$ cat src/rtl/spi_reg_controller.sv
// SPI register-file sequencer: command byte, then write data or read slots.
// Build option SPI_REG_CTRL_AUTOINC_EN: advance the address after each data byte.

module spi_reg_controller #(
  parameter int         NUM_REGS = 16,
  parameter logic [7:0] HDR_BYTE = 8'hA5,
  parameter logic [7:0] OOR_BYTE = 8'hFF
) (
  input  logic                  i_clk,
  input  logic                  i_arst,
  input  logic                  i_rxDataValid,
  input  logic [7:0]            i_rxData,
  output logic                  o_txDataValid,
  output logic [7:0]            o_txData,
  input  logic                  i_SPI_CS_n,
  output logic [NUM_REGS*8-1:0] o_regs,
  output logic                  o_wrStrobe,
  output logic [6:0]            o_wrAddr,
  output logic                  o_frameDone
);

  localparam int         AW   = $clog2(NUM_REGS);
  localparam logic [7:0] NREG = 8'(NUM_REGS);

  typedef enum logic [2:0] {
    S_IDLE, S_CMD, S_WRITE, S_READ, S_DONE
  } state_t;

  state_t     r_state;
  state_t     w_next;

  logic       r_cs1;
  logic       r_cs2;
  logic       r_csPrev;
  logic [1:0] r_settle;
  logic       r_armed;
  logic       w_csRise;
  logic       w_rx;

  logic [6:0] r_addr;
  logic [6:0] w_addrStep;
  logic [7:0] r_regs [NUM_REGS];

  logic       r_txValid;
  logic [7:0] r_txData;
  logic       r_wrStrobe;
  logic [6:0] r_wrAddr;
  logic       r_frameDone;

  logic       w_txLoad;
  logic [7:0] w_txByte;
  logic       w_wrEn;
  logic       w_addrLd;
  logic [6:0] w_addrNew;
  logic       w_frameDone;

  function automatic logic in_range(input logic [6:0] a);
    return {1'b0, a} < NREG;
  endfunction

  function automatic logic [7:0] rd(input logic [6:0] a);
    if (in_range(a))
      return r_regs[a[AW-1:0]];
    return OOR_BYTE;
  endfunction

  assign w_csRise = r_cs2 & ~r_csPrev;
  assign w_rx     = i_rxDataValid & r_armed;

`ifdef SPI_REG_CTRL_AUTOINC_EN
  assign w_addrStep = r_addr + 7'd1;
`else
  assign w_addrStep = r_addr;
`endif

  // After reset the syncs read 1 until real CS arrives; arm only
  // once CS is truly high, so a frame cut by reset is ignored.
  always_ff @(posedge i_clk or posedge i_arst) begin
    if (i_arst) begin
      r_cs1    <= 1'b1;
      r_cs2    <= 1'b1;
      r_csPrev <= 1'b1;
      r_settle <= 2'b00;
      r_armed  <= 1'b0;
    end else begin
      r_cs1    <= i_SPI_CS_n;
      r_cs2    <= r_cs1;
      r_csPrev <= r_cs2;
      r_settle <= {r_settle[0], 1'b1};
      if (w_csRise || (r_settle[1] && r_cs2))
        r_armed <= 1'b1;
    end
  end

  always_ff @(posedge i_clk or posedge i_arst) begin
    if (i_arst)
      r_state <= S_IDLE;
    else
      r_state <= w_next;
  end

  always_comb begin
    w_next = r_state;
    unique case (r_state)
      S_IDLE: w_next = S_CMD;
      S_CMD: begin
        if (w_csRise)
          w_next = S_DONE;
        else if (w_rx)
          w_next = i_rxData[7] ? S_READ : S_WRITE;
      end
      S_WRITE, S_READ: begin
        if (w_csRise)
          w_next = S_DONE;
      end
      S_DONE: w_next = S_IDLE;
      default: w_next = S_IDLE;
    endcase
  end

  always_comb begin
    w_txLoad    = 1'b0;
    w_txByte    = 8'h00;
    w_wrEn      = 1'b0;
    w_addrLd    = 1'b0;
    w_addrNew   = r_addr;
    w_frameDone = 1'b0;
    unique case (r_state)
      S_IDLE: begin
        w_txLoad = 1'b1;
        w_txByte = HDR_BYTE;
      end
      S_CMD: begin
        if (w_rx) begin
          w_addrLd  = 1'b1;
          w_addrNew = i_rxData[6:0];
          if (i_rxData[7]) begin
            w_txLoad = 1'b1;
            w_txByte = rd(i_rxData[6:0]);
          end
        end
      end
      S_WRITE: begin
        if (w_rx) begin
          w_wrEn    = in_range(r_addr);
          w_addrLd  = 1'b1;
          w_addrNew = w_addrStep;
        end
      end
      S_READ: begin
        if (w_rx) begin
          w_addrLd  = 1'b1;
          w_addrNew = w_addrStep;
          w_txLoad  = 1'b1;
          w_txByte  = rd(w_addrStep);
        end
      end
      S_DONE: w_frameDone = 1'b1;
      default: ;
    endcase
  end

  always_ff @(posedge i_clk or posedge i_arst) begin
    if (i_arst) begin
      for (int n = 0; n < NUM_REGS; n++)
        r_regs[n] <= 8'h00;
      r_addr      <= 7'd0;
      r_txValid   <= 1'b0;
      r_txData    <= 8'h00;
      r_wrStrobe  <= 1'b0;
      r_wrAddr    <= 7'd0;
      r_frameDone <= 1'b0;
    end else begin
      r_txValid   <= w_txLoad;
      r_wrStrobe  <= w_wrEn;
      r_frameDone <= w_frameDone;
      if (w_txLoad)
        r_txData <= w_txByte;
      if (w_wrEn) begin
        r_wrAddr               <= r_addr;
        r_regs[r_addr[AW-1:0]] <= i_rxData;
      end
      if (w_addrLd)
        r_addr <= w_addrNew;
    end
  end

  for (genvar g = 0; g < NUM_REGS; g++) begin : g_regs
    assign o_regs[8*g +: 8] = r_regs[g];
  end

  assign o_txDataValid = r_txValid;
  assign o_txData      = r_txData;
  assign o_wrStrobe    = r_wrStrobe;
  assign o_wrAddr      = r_wrAddr;
  assign o_frameDone   = r_frameDone;

endmodule
$ cat config.mk
export PLATFORM = ihp-sg13g2
export DESIGN_NAME = spi_reg_controller
export DESIGN_NICKNAME = d
export VERILOG_FILES = /design/src/rtl/spi_reg_controller.sv
export SDC_FILE = /design/constraint.sdc
export NUM_CORES = 1
export LEC_CHECK = 0
export BUFFER_PORTS_ARGS = -buffer_cell sg13g2_buf_2
export CAP_MARGIN = 20
export CORE_UTILIZATION = 45
export CTS_CLUSTER_SIZE = 7
export DETAILED_ROUTE_END_ITERATION = 6
export MAX_ROUTING_LAYER = Metal4
export PLACE_DENSITY = 0.67
export SLEW_MARGIN = 15
export SYNTH_ARGS = -nofsm -noshare
export SYNTH_HDL_FRONTEND = slang
export SYNTH_SLANG_ARGS = --single-unit
export TNS_END_PERCENT = 5
$ cat constraint.sdc
create_clock -name i_clk -period 5.14 [get_ports i_clk]
set_input_delay 0.771 -clock i_clk [delete_from_list [all_inputs] [get_ports i_clk]]
set_output_delay 0.771 -clock i_clk [all_outputs]
set_load 0.05 [all_outputs]
======== Word level (Yosys, flattened, before mapping) ========
Cells that the tools add are included.
cells by class
  order comparisons ....................... 5
  equal/unequal tests ..................... 6
  mux-type cells .......................... 37
  bitwise gates (word level) .............. 5
  reduce and logical (&&, ||, !) cells .... 8
operators by type and width
  kind                                                        count
  bitwise mux 128 bit                                         1
  2-to-1 mux 8 bit                                            12
  binary-select mux 8 bit (select 4 bit)                      2
  demux 8 bit (select 4 bit)                                  1
  case mux 8 bit (3 select lines)                             1
  2-to-1 mux 1 bit                                            15
  less-than comparator 7 x 5 -> 1 bit, second input constant  2
  >= comparator 5 bit, second input constant                  2
  NOT 4 -> 5 bit                                              2
  2-to-1 mux 3 bit                                            3
  case mux 3 bit (3 select lines)                             1
  equality test 3 x 2 -> 1 bit, second input constant         2
  less-than comparator 5 x 1 -> 1 bit, second input constant  1
  equality test 3 x 1 -> 1 bit, second input constant         1
  equality test 3 bit, second input constant                  1
  logical NOT 3 bit                                           1
  inequality test 3 bit, second input constant                1
  case mux 1 bit (3 select lines)                             1
  AND reduction 3 bit                                         1
  OR reduction 3 bit                                          1
  bitwise AND 1 bit                                           2
  logical AND 1 bit                                           2
  inequality test 2 bit, second input constant                1
  AND reduction 2 bit                                         1
  3 further kinds                                             3
storage, ports and cells
  register bits after elaboration ......... 162
  input bits .............................. 12
  output and inout bits ................... 146

======== Logic depth before layout (Yosys ltp) ========
Gate-level depths: netlist (run 1).
  depth after elaboration ................. 9
  gate-level depth with buffers ........... 9
  gate-level depth less buffers ........... 6

======== Worst setup path after synthesis (run 1) ========
No wires, ideal clock.
  kind .................................... input -> register
  from .................................... input port i_rxData[2]
  to ...................................... register r_txData[3] (netlist: o_txData[3])
  data arrival time ....................... 1.765 ns
  data required time ...................... 5.018 ns
  slack ................................... 3.253 ns
  cell stages on the path ................. 6
  cells stage by stage .................... buf_2 -> buf_1 -> mux4_1 -> mux4_1 -> o21ai_1 -> nand2_1
between the ends
  longest elaborated chain between the ends .. 9
ends and longest elaborated chain
  item                                                                               line     RTL
  from (decl)                                                                        12       input logic [7:0] i_rxData,
  less-than comparator 7 x 5 -> 1 bit / NOT 4 -> 5 bit (equally long branches)       58, 63
  2-to-1 mux 1 bit / binary-select mux 8 bit (select 4 bit) (equally long branches)  62, 63
  2-to-1 mux 1 bit / 2-to-1 mux 8 bit (equally long branches)                        137, 63
  2-to-1 mux 1 bit / 2-to-1 mux 8 bit (equally long branches)                        134, 63
  2-to-1 mux 1 bit / 2-to-1 mux 8 bit (equally long branches)                        128, 62
  2-to-1 mux 8 bit *                                                                 64       return OOR_BYTE;
  2-to-1 mux 8 bit *                                                                 137      if (i_rxData[7]) begin
  2-to-1 mux 8 bit *                                                                 134      if (w_rx) begin
  case mux 8 bit (3 select lines) *                                                  128      unique case (r_state)
  to (signal assigned)                                                               178      r_txData <= w_txByte;
  to (decl)                                                                          45       logic [7:0] r_txData;
Mark *: on every way between the ends. The rest lies on a longest branch, timed or not. The select of a mux whose other input is x is not followed.
A chain may end at the register's enable or synchronous reset.

======== Worst setup path in the final report (run 1) ========
  from .................................... input port i_rxDataValid
  to ...................................... register r_regs, in the netlist o_regs[68]
between the ends
  longest elaborated chain between the ends .. 3
ends and longest elaborated chain
  item                             line  RTL
  from (decl)                      11    input logic i_rxDataValid,
  bitwise AND 1 bit                68    assign w_rx = i_rxDataValid & r_armed;
  2-to-1 mux 1 bit                 144   if (w_rx) begin
  2-to-1 mux 1 bit                 128
  to (signal, indexed assignment)  181   r_regs[r_addr[AW-1:0]] <= i_rxData;
  to (decl)                        42    logic [7:0] r_regs [NUM_REGS];
No other way between the ends.

==> flow_summary.yaml, run 1 <==
status:
  status: "finished with violations"
  violations: "fanout limit"
logic_synthesis:
  synthDominantCellAreaShare_pct: 52.45
  yosysUniqueCellTypes: 32
  yosysWarnings: 1
  synth.area.top_cells: "sg13g2_dfrbpq_1 (52%), sg13g2_mux2_1 (18%), sg13g2_mux4_1 (17%), sg13g2_buf_1 (1.8%), sg13g2_nand2_1 (1.2%)"
  netlist_area_mm2: 0.01513
  synthesis.area_per_instance_um2: 25.82
  synth_cells: 586
  largest_area_contributor_in_the_netlist: "sg13g2_dfrbpq_1"
  postSynthRegisterBits: 162
  mapped_nets: 598
  synth_sequential_area_ratio_pct: 52.45
clocking:
  clockBufferDepth: 3
  path_clk_slew_ns: 0.03
  cts-resized-gates: 0
  htree_levels: 5
  clkSinkCount: 162
  worstSkewPairLatency_ns: 0.37
  ctsHoldBuffers: 0
  number_of_cts_inserted_buffers: 49
  tritoncts: "done"
  post-cts-setup-buffer-count: 0
  clock_tree.root_cell: "sg13g2_buf_8"
grt:
  globalRoute.totalOverflow: 0
  grt_start_max_net_pins: 17
  grt_pass1_wl_mm: 53.86
  grt_antenna_before_repair: 0
  grt_usage_pct: 14.31
  first_global_vias: 6111
min_path:
  holdCritPathClass: "reg2reg"
  min_from: "r_cs1"
placed_design:
  detailedPlacementHpwl_mm: 27.61
  io_buffers: 157
  numPlacedInstances: 751
  gpl.final_weighted_congestion: 0.6735
die:
  core-area_mm2: 0.03318
  design.portCount: 158
  die-width_um: 218.4
  area_of_the_die_mm2: 0.04769
  core.rowCount: 48
  tapCellCount: 0
  initial_cell_density_of_the_core_pct: 45.60
  die_h_um: 218.4
worst_setup_path:
  critPathMaxFanout: 8
  reg2reg_slack_ns: 2.99
  setup.worst_path.start: "i_rxDataValid"
  arrival_ns: 2.48
  end_kind: "register"
  cp-start-kind: "input pin"
  cp.required_ns: 5.38
  critPathKind: "in2reg"
  critical_path.reg2reg.startpoint: "r_addr[2]"
drt:
  wl_per_instance_um: 46.51
  drt-pass1-iter-count: 5
  vias: 5986
  routedLengthmetal2_mm: 18.78
  wl_metal3_mm: 17.03
  detailedRoute.firstIterationViolations: 344
  dr_wl_metal4_mm: 1.493
  detail-route-antenna-nets: 0
  wirelength_mm: 37.30
  post-route-drc-count: 0
  routed_via_density: 7.464
sta:
  slew_headroom_pct: 51.09
  timing.clock.skew_ns: 0.007280
  maximum_achievable_frequency_mhz: 446.2
  unrepaired_setup_endpoints_after_global_routing: "no"
  hold_viol: 0
  period_share_pct: 43.60
  worst_hold_slack_ns: 0.1946
  tightestPinTransition_ns: 1.226
  final-max-slew-violation-count: 0
  setup_viol: 0
  finalCriticalPeriod_ns: 2.241
  totalNegativeSetupSlack_ns: 0
  fanout_violations: 1
power:
  cellInternalPower_uw: 3582
  clock_power_share_pct: 27.5
  vdd_ir_drop_max_mv: 7.012
  power_switching_uw: 1277
  share_comb_of_total_power_pct: 27.1
  static-leakage-power_uw: 1.083
  share_seq_of_total_power_pct: 45.3
  powerDensity_mw_per_mm2: 270.5
  power.share.switching_pct: 26.27
final_layout:
  final_cells: 802
  layout.nets: 814
  fillCellCount: 1708
  area_growth_pct: 18.74
  post_route_cells_drive_above_1_share_pct: 26.68
  num_antenna_cells: 0
  seq_area_mm2: 0.007936
  multiInputGateArea_mm2: 0.006503
run:
  max-cap-violations: 0
[registers in the layout, indices dropped and copies added, names as in the netlist, 2 cells and up]
name,flops
r_settle,2
o_regs,128
o_txData,8
o_wrAddr,7
r_state,3
r_addr,7
[layout make-up]
class	count	area share, %
clock inverters	2	0.06059
inverters	10	0.3332
clock buffers	49	8.371
tie cells	1	0.04039
multi-input cells	349	36.19
flip-flops and latches	162	44.17
repair buffers	229	10.84
[cells in the mapped netlist]
cell type / number
sg13g2_mux4_1: 66
sg13g2_inv_4: 1
sg13g2_and3_2: 1
sg13g2_nand4_1: 1
sg13g2_or4_1: 1
sg13g2_buf_2: 13
sg13g2_dfrbpq_1: 162
sg13g2_nor4_1: 7
sg13g2_nor3_2: 1
sg13g2_mux2_1: 153
sg13g2_buf_8: 4
sg13g2_nand3_1: 13
sg13g2_nand2_1: 25
sg13g2_a221oi_1: 1
sg13g2_o21ai_1: 15
sg13g2_buf_1: 37
sg13g2_a21oi_1: 6
sg13g2_tiehi: 1
sg13g2_and4_1: 1
sg13g2_a22oi_1: 12
sg13g2_inv_1: 9
sg13g2_nor2_1: 9
sg13g2_nor2_2: 5
sg13g2_buf_4: 10
sg13g2_nand3b_1: 2
sg13g2_a21o_1: 2
sg13g2_nor3_1: 3
sg13g2_and2_1: 6
sg13g2_or3_1: 2
sg13g2_or2_1: 2
sg13g2_nand2b_1: 12
sg13g2_nor2b_1: 3
[cell families (layout without fill, tap and decap cells)]
family / count (synthesis) / in the layout / synth area share (%)
compound gates: 36 / 36 / 2.383
buf+inv: 74 / 290 / 4.533
flops: 162 / 162 / 52.45
mux: 219 / 219 / 34.97
other cells: 1 / 1 / 0.04796
simple gates: 94 / 94 / 5.624
[final timing paths]
path / to / depth (start not counted)
setup reg to reg: o_regs[97] / 4
setup / recovery: o_regs[68] / 5
min in group asynchronous: o_regs[106] / 2
hold reg to reg: r_cs2 / 0
max in group asynchronous: o_regs[123] / 7
hold / removal: r_cs2 / 0
[metal layers]
layer   share of wire (%)  track usage, %  vias up
Metal1                  -               -     2817
Metal2                 50           25.50     2952
Metal3                 46           16.55      217
Metal4                4.0          0.2310        0
Metal5                  0               -        -
[metrics by stage]
step / power, uW / utilization, % / instance area (um^2) / setup slack [ns]
global placement: 3502 / 49.58 / 16450 / 2.548
detailed placement: 3526 / 49.58 / 16450 / 2.513
CTS: 4859 / 54.15 / 17970 / 2.908
floorplan: 3185 / - / 15130 / 1.405
global route: 4998 / 54.15 / 17970 / 2.719
finish: 4860 / 54.15 / 17970 / 2.899
[power by group through the flow]
| stage | logic [uW] | clock network [uW] | registers (uW) |
|---|---|---|---|
| global placement | 1300 | 0 | 2200 |
| CTS | 1320 | 1340 | 2200 |
| global route | 1370 | 1400 | 2220 |
| detailed placement | 1310 | 0 | 2210 |
| floorplan | 726 | 0 | 2460 |
| finish | 1320 | 1340 | 2200 |
[placed cells by master (no fill, tap or decap), types with 3 or more instances in the layout]
| master | Yosys | layout |
|---|---|---|
| sg13g2_o21ai_1 | 15 | 15 |
| sg13g2_nor2_1 | 9 | 9 |
| sg13g2_dfrbpq_1 | 162 | 162 |
| sg13g2_nor2b_1 | 3 | 3 |
| sg13g2_nor2_2 | 5 | 5 |
| sg13g2_buf_16 | 0 | 16 |
| sg13g2_nand2b_1 | 12 | 12 |
| sg13g2_mux4_1 | 66 | 66 |
| sg13g2_buf_1 | 37 | 72 |
| sg13g2_a22oi_1 | 12 | 12 |
| sg13g2_nor4_1 | 7 | 7 |
| sg13g2_a21oi_1 | 6 | 6 |
| sg13g2_mux2_1 | 153 | 153 |
| sg13g2_inv_1 | 9 | 11 |
| sg13g2_buf_2 | 13 | 157 |
| sg13g2_nand3_1 | 13 | 13 |
| sg13g2_nor3_1 | 3 | 3 |
| sg13g2_nand2_1 | 25 | 25 |
| sg13g2_buf_8 | 4 | 33 |
| sg13g2_and2_1 | 6 | 6 |
[critical path, cell delays in order]
cell            delay [ns]
sg13g2_buf_2          0.07
sg13g2_nand3_1        0.08
sg13g2_or4_1          0.24
sg13g2_nor4_1         0.97
sg13g2_mux2_1         0.34
(Power assumes the default switching activity.)
==> inputs of run 2 (changes only) <==
- ABC_AREA: unset -> 1
- clock period: 5.14 -> 2.3 ns (I/O delays scaled with it)
==> run 2 against run 1 <==
Effect of this change: the run still ends with fanout limit unresolved; final cell count rose by 80%; first-iteration DRC count grew 84%; via count up 52%; critical endpoint is now o_txData[1]; largest cell class unchanged; largest power group unchanged.
==> flow_summary.yaml, run 2 <==
final_layout:
  post-route-cell-area_mm2: 0.01954
  layout.nets: 1454
  mostFrequentLayoutCells: "sg13g2_nand2_1 (380), sg13g2_buf_2 (164), sg13g2_dfrbpq_1 (162)"
  num_antenna_cells: 0
  post-route-util_pct: 55.77
  post_route_cells_drive_above_1_share_pct: 16.85
  layout_commonest_cell: "sg13g2_nand2_1"
  final_cells: 1442
  area_growth_pct: 20.50
  largest_reg_flops: 128
  fillCellCount: 2044
drt:
  detailedRoute.firstIterationViolations: 634
  post-route-drc-count: 0
  wl_per_instance_um: 31.85
  dr_wl_metal4_mm: 2.268
  highest-signal-layer: "Metal4"
  routed_via_density: 6.298
  vias: 9081
  routedLengthmetal2_mm: 21.85
  drt-pass1-iter-count: 5
  wirelength_mm: 45.93
  detail-route-antenna-nets: 0
  wl_metal3_mm: 21.81
logic_synthesis:
  netlist_area_mm2: 0.01621
  yosysWarnings: 1
  largest_area_contributor_in_the_netlist: "sg13g2_dfrbpq_1"
  synthDominantCellAreaShare_pct: 48.95
  yosysUniqueCellTypes: 24
  mapped_nets: 1173
  synth_cells: 1161
  synth.area.top_cells: "sg13g2_dfrbpq_1 (49%), sg13g2_nand2_1 (17%), sg13g2_o21ai_1 (8.2%), sg13g2_nand3_1 (7.8%), sg13g2_nor2_1 (2.6%)"
  synthFlopType: "sg13g2_dfrbpq_1"
  synthMostInstantiatedCell: "sg13g2_nand2_1"
  synthesis.area_per_instance_um2: 13.96
  synth_sequential_area_ratio_pct: 48.95
  synth.top_cells.by_count: "sg13g2_nand2_1 (380), sg13g2_dfrbpq_1 (162), sg13g2_o21ai_1 (147), sg13g2_nand3_1 (140), sg13g2_nor2_1 (57)"
  postSynthRegisterBits: 162
placed_design:
  io_buffers: 157
  numPlacedInstances: 1391
  gpl.final_weighted_congestion: 0.6375
  detailedPlacementHpwl_mm: 36.42
  postPlaceCellArea_mm2: 0.01802
grt:
  grt_pass1_wl_mm: 67.39
  grt_antenna_before_repair: 0
  globalRoute.totalOverflow: 0
  grt_start_max_net_pins: 17
  grt_usage_pct: 16.34
  first_global_vias: 8948
power:
  share_comb_of_total_power_pct: 25.2
  cellInternalPower_uw: 7472
  clock_power_share_pct: 27.9
  power.share.switching_pct: 30.71
  powerDensity_mw_per_mm2: 552.1
  power_switching_uw: 3313
  share_seq_of_total_power_pct: 46.8
  vdd_ir_drop_max_mv: 16.81
  static-leakage-power_uw: 1.064
sta:
  final-max-slew-violation-count: 0
  tightestPinTransition_ns: 0.5778
  period_share_pct: 75.20
  setup_viol: 0
  fanout_violations: 1
  maximum_achievable_frequency_mhz: 578.2
  hold_viol: 0
  timing.clock.skew_ns: 0.006941
  finalCriticalPeriod_ns: 1.730
  slew_headroom_pct: 76.96
  worst_hold_slack_ns: 0.07900
  totalNegativeSetupSlack_ns: 0
  unrepaired_setup_endpoints_after_global_routing: "no"
clocking:
  worstSkewPairLatency_ns: 0.37
  number_of_cts_inserted_buffers: 49
  clock_tree.root_cell: "sg13g2_buf_8"
  clkSinkCount: 162
  htree_levels: 5
  cts-resized-gates: 0
  tritoncts: "done"
  clockBufferDepth: 3
  path_clk_slew_ns: 0.03
  ctsHoldBuffers: 0
  post-cts-setup-buffer-count: 0
worst_setup_path:
  critPathMaxFanout: 8
  critPathKind: "reg2reg"
  cp.required_ns: 2.55
  arrival_ns: 1.98
  reg2reg_depth: 10
  end_kind: "register"
  cp-start-kind: "register"
die:
  die_h_um: 224.8
  core.rowCount: 49
  tapCellCount: 0
  core-area_mm2: 0.03503
  die-width_um: 224.8
  initial_cell_density_of_the_core_pct: 46.28
  design.portCount: 158
  area_of_the_die_mm2: 0.05054
min_path:
  holdCritPathClass: "in2reg"
  worst_hold_path.num_cells: 2
status:
  violations: "fanout limit"
  status: "finished with violations"
run:
  max-cap-violations: 0
-- run 2: cell types whose count changed after synthesis, sizes merged, moves of 15 or more --
| cell | change |
|---|---|
| mux4 | -66 |
| inv | +26 |
| nor2 | +47 |
| a21oi | +34 |
| o21ai | +132 |
| nand2b | +18 |
| nand3 | +127 |
| nor2b | +39 |
| nand2 | +372 |
| mux2 | -153 |
| buf | +15 |
-- run 2: per-layer routing --
layer	global-route usage, %	vias to the layer above
Metal3	20.23	336
Metal1	-	4501
Metal5	-	-
Metal2	27.50	4244
Metal4	0.1903	0
-- run 2: power by group through the flow --
stage	registers, uW	logic (uW)	clock network, uW
finish	5050	2720	3010
global route	5100	2930	3160
CTS	5040	2710	3030
detailed placement	5070	2700	0
global placement	5070	2670	0
floorplan	5620	1190	0
-- run 2: cells by family after synthesis --
kind of cell / Yosys count / share of synthesized area [%]
AND/OR/NAND/NOR: 686 / 34.05
buffers and inverters: 115 / 5.798
flip-flops: 162 / 48.95
AO/OA/AOI/OAI: 197 / 11.16
other: 1 / 0.04477
-- run 2: cell type report --
type | instances | area [um^2] | area share [%]
clock buffer | 49 | 1504 | 7.699
clock inverter | 2 | 10.89 | 0.05573
inverter | 36 | 208.7 | 1.068
multi-input combinational | 883 | 7328 | 37.51
sequential | 162 | 7936 | 40.62
tie | 1 | 7.258 | 0.03715
timing repair buffer | 309 | 2540 | 13.00
-- run 2: stage by stage --
step	setup slack [ns]	power (uW)
finish	0.5705	10790
global route	0.4272	11190
CTS	0.6066	10780
detailed placement	0.5150	7773
global placement	0.5693	7740
floorplan	0.3428	6814
-- run 2: worst max-delay path, stage by stage, from the launching register on --
cell,delay [ns]
sg13g2_dfrbpq_1,0.23
sg13g2_buf_1,0.17
sg13g2_nor2_1,0.32
sg13g2_buf_1,0.19
sg13g2_buf_1,0.21
sg13g2_a22oi_1,0.11
sg13g2_nand2_1,0.09
sg13g2_nand2_1,0.06
sg13g2_nand3_1,0.10
sg13g2_a21oi_1,0.08
sg13g2_nand2_1,0.04
-- run 2: final timing paths --
kind                             startpoint  slack [ns]           to
worst min-delay path             i_SPI_CS_n        0.08        r_cs1
worst max-delay path              r_addr[1]        0.57  o_txData[1]
min in group asynchronous            i_arst        0.39   o_regs[23]
worst min register to register  r_settle[0]        0.19  r_settle[1]
worst max register to register    r_addr[1]        0.57  o_txData[1]
max in group asynchronous            i_arst        1.35  o_regs[101]
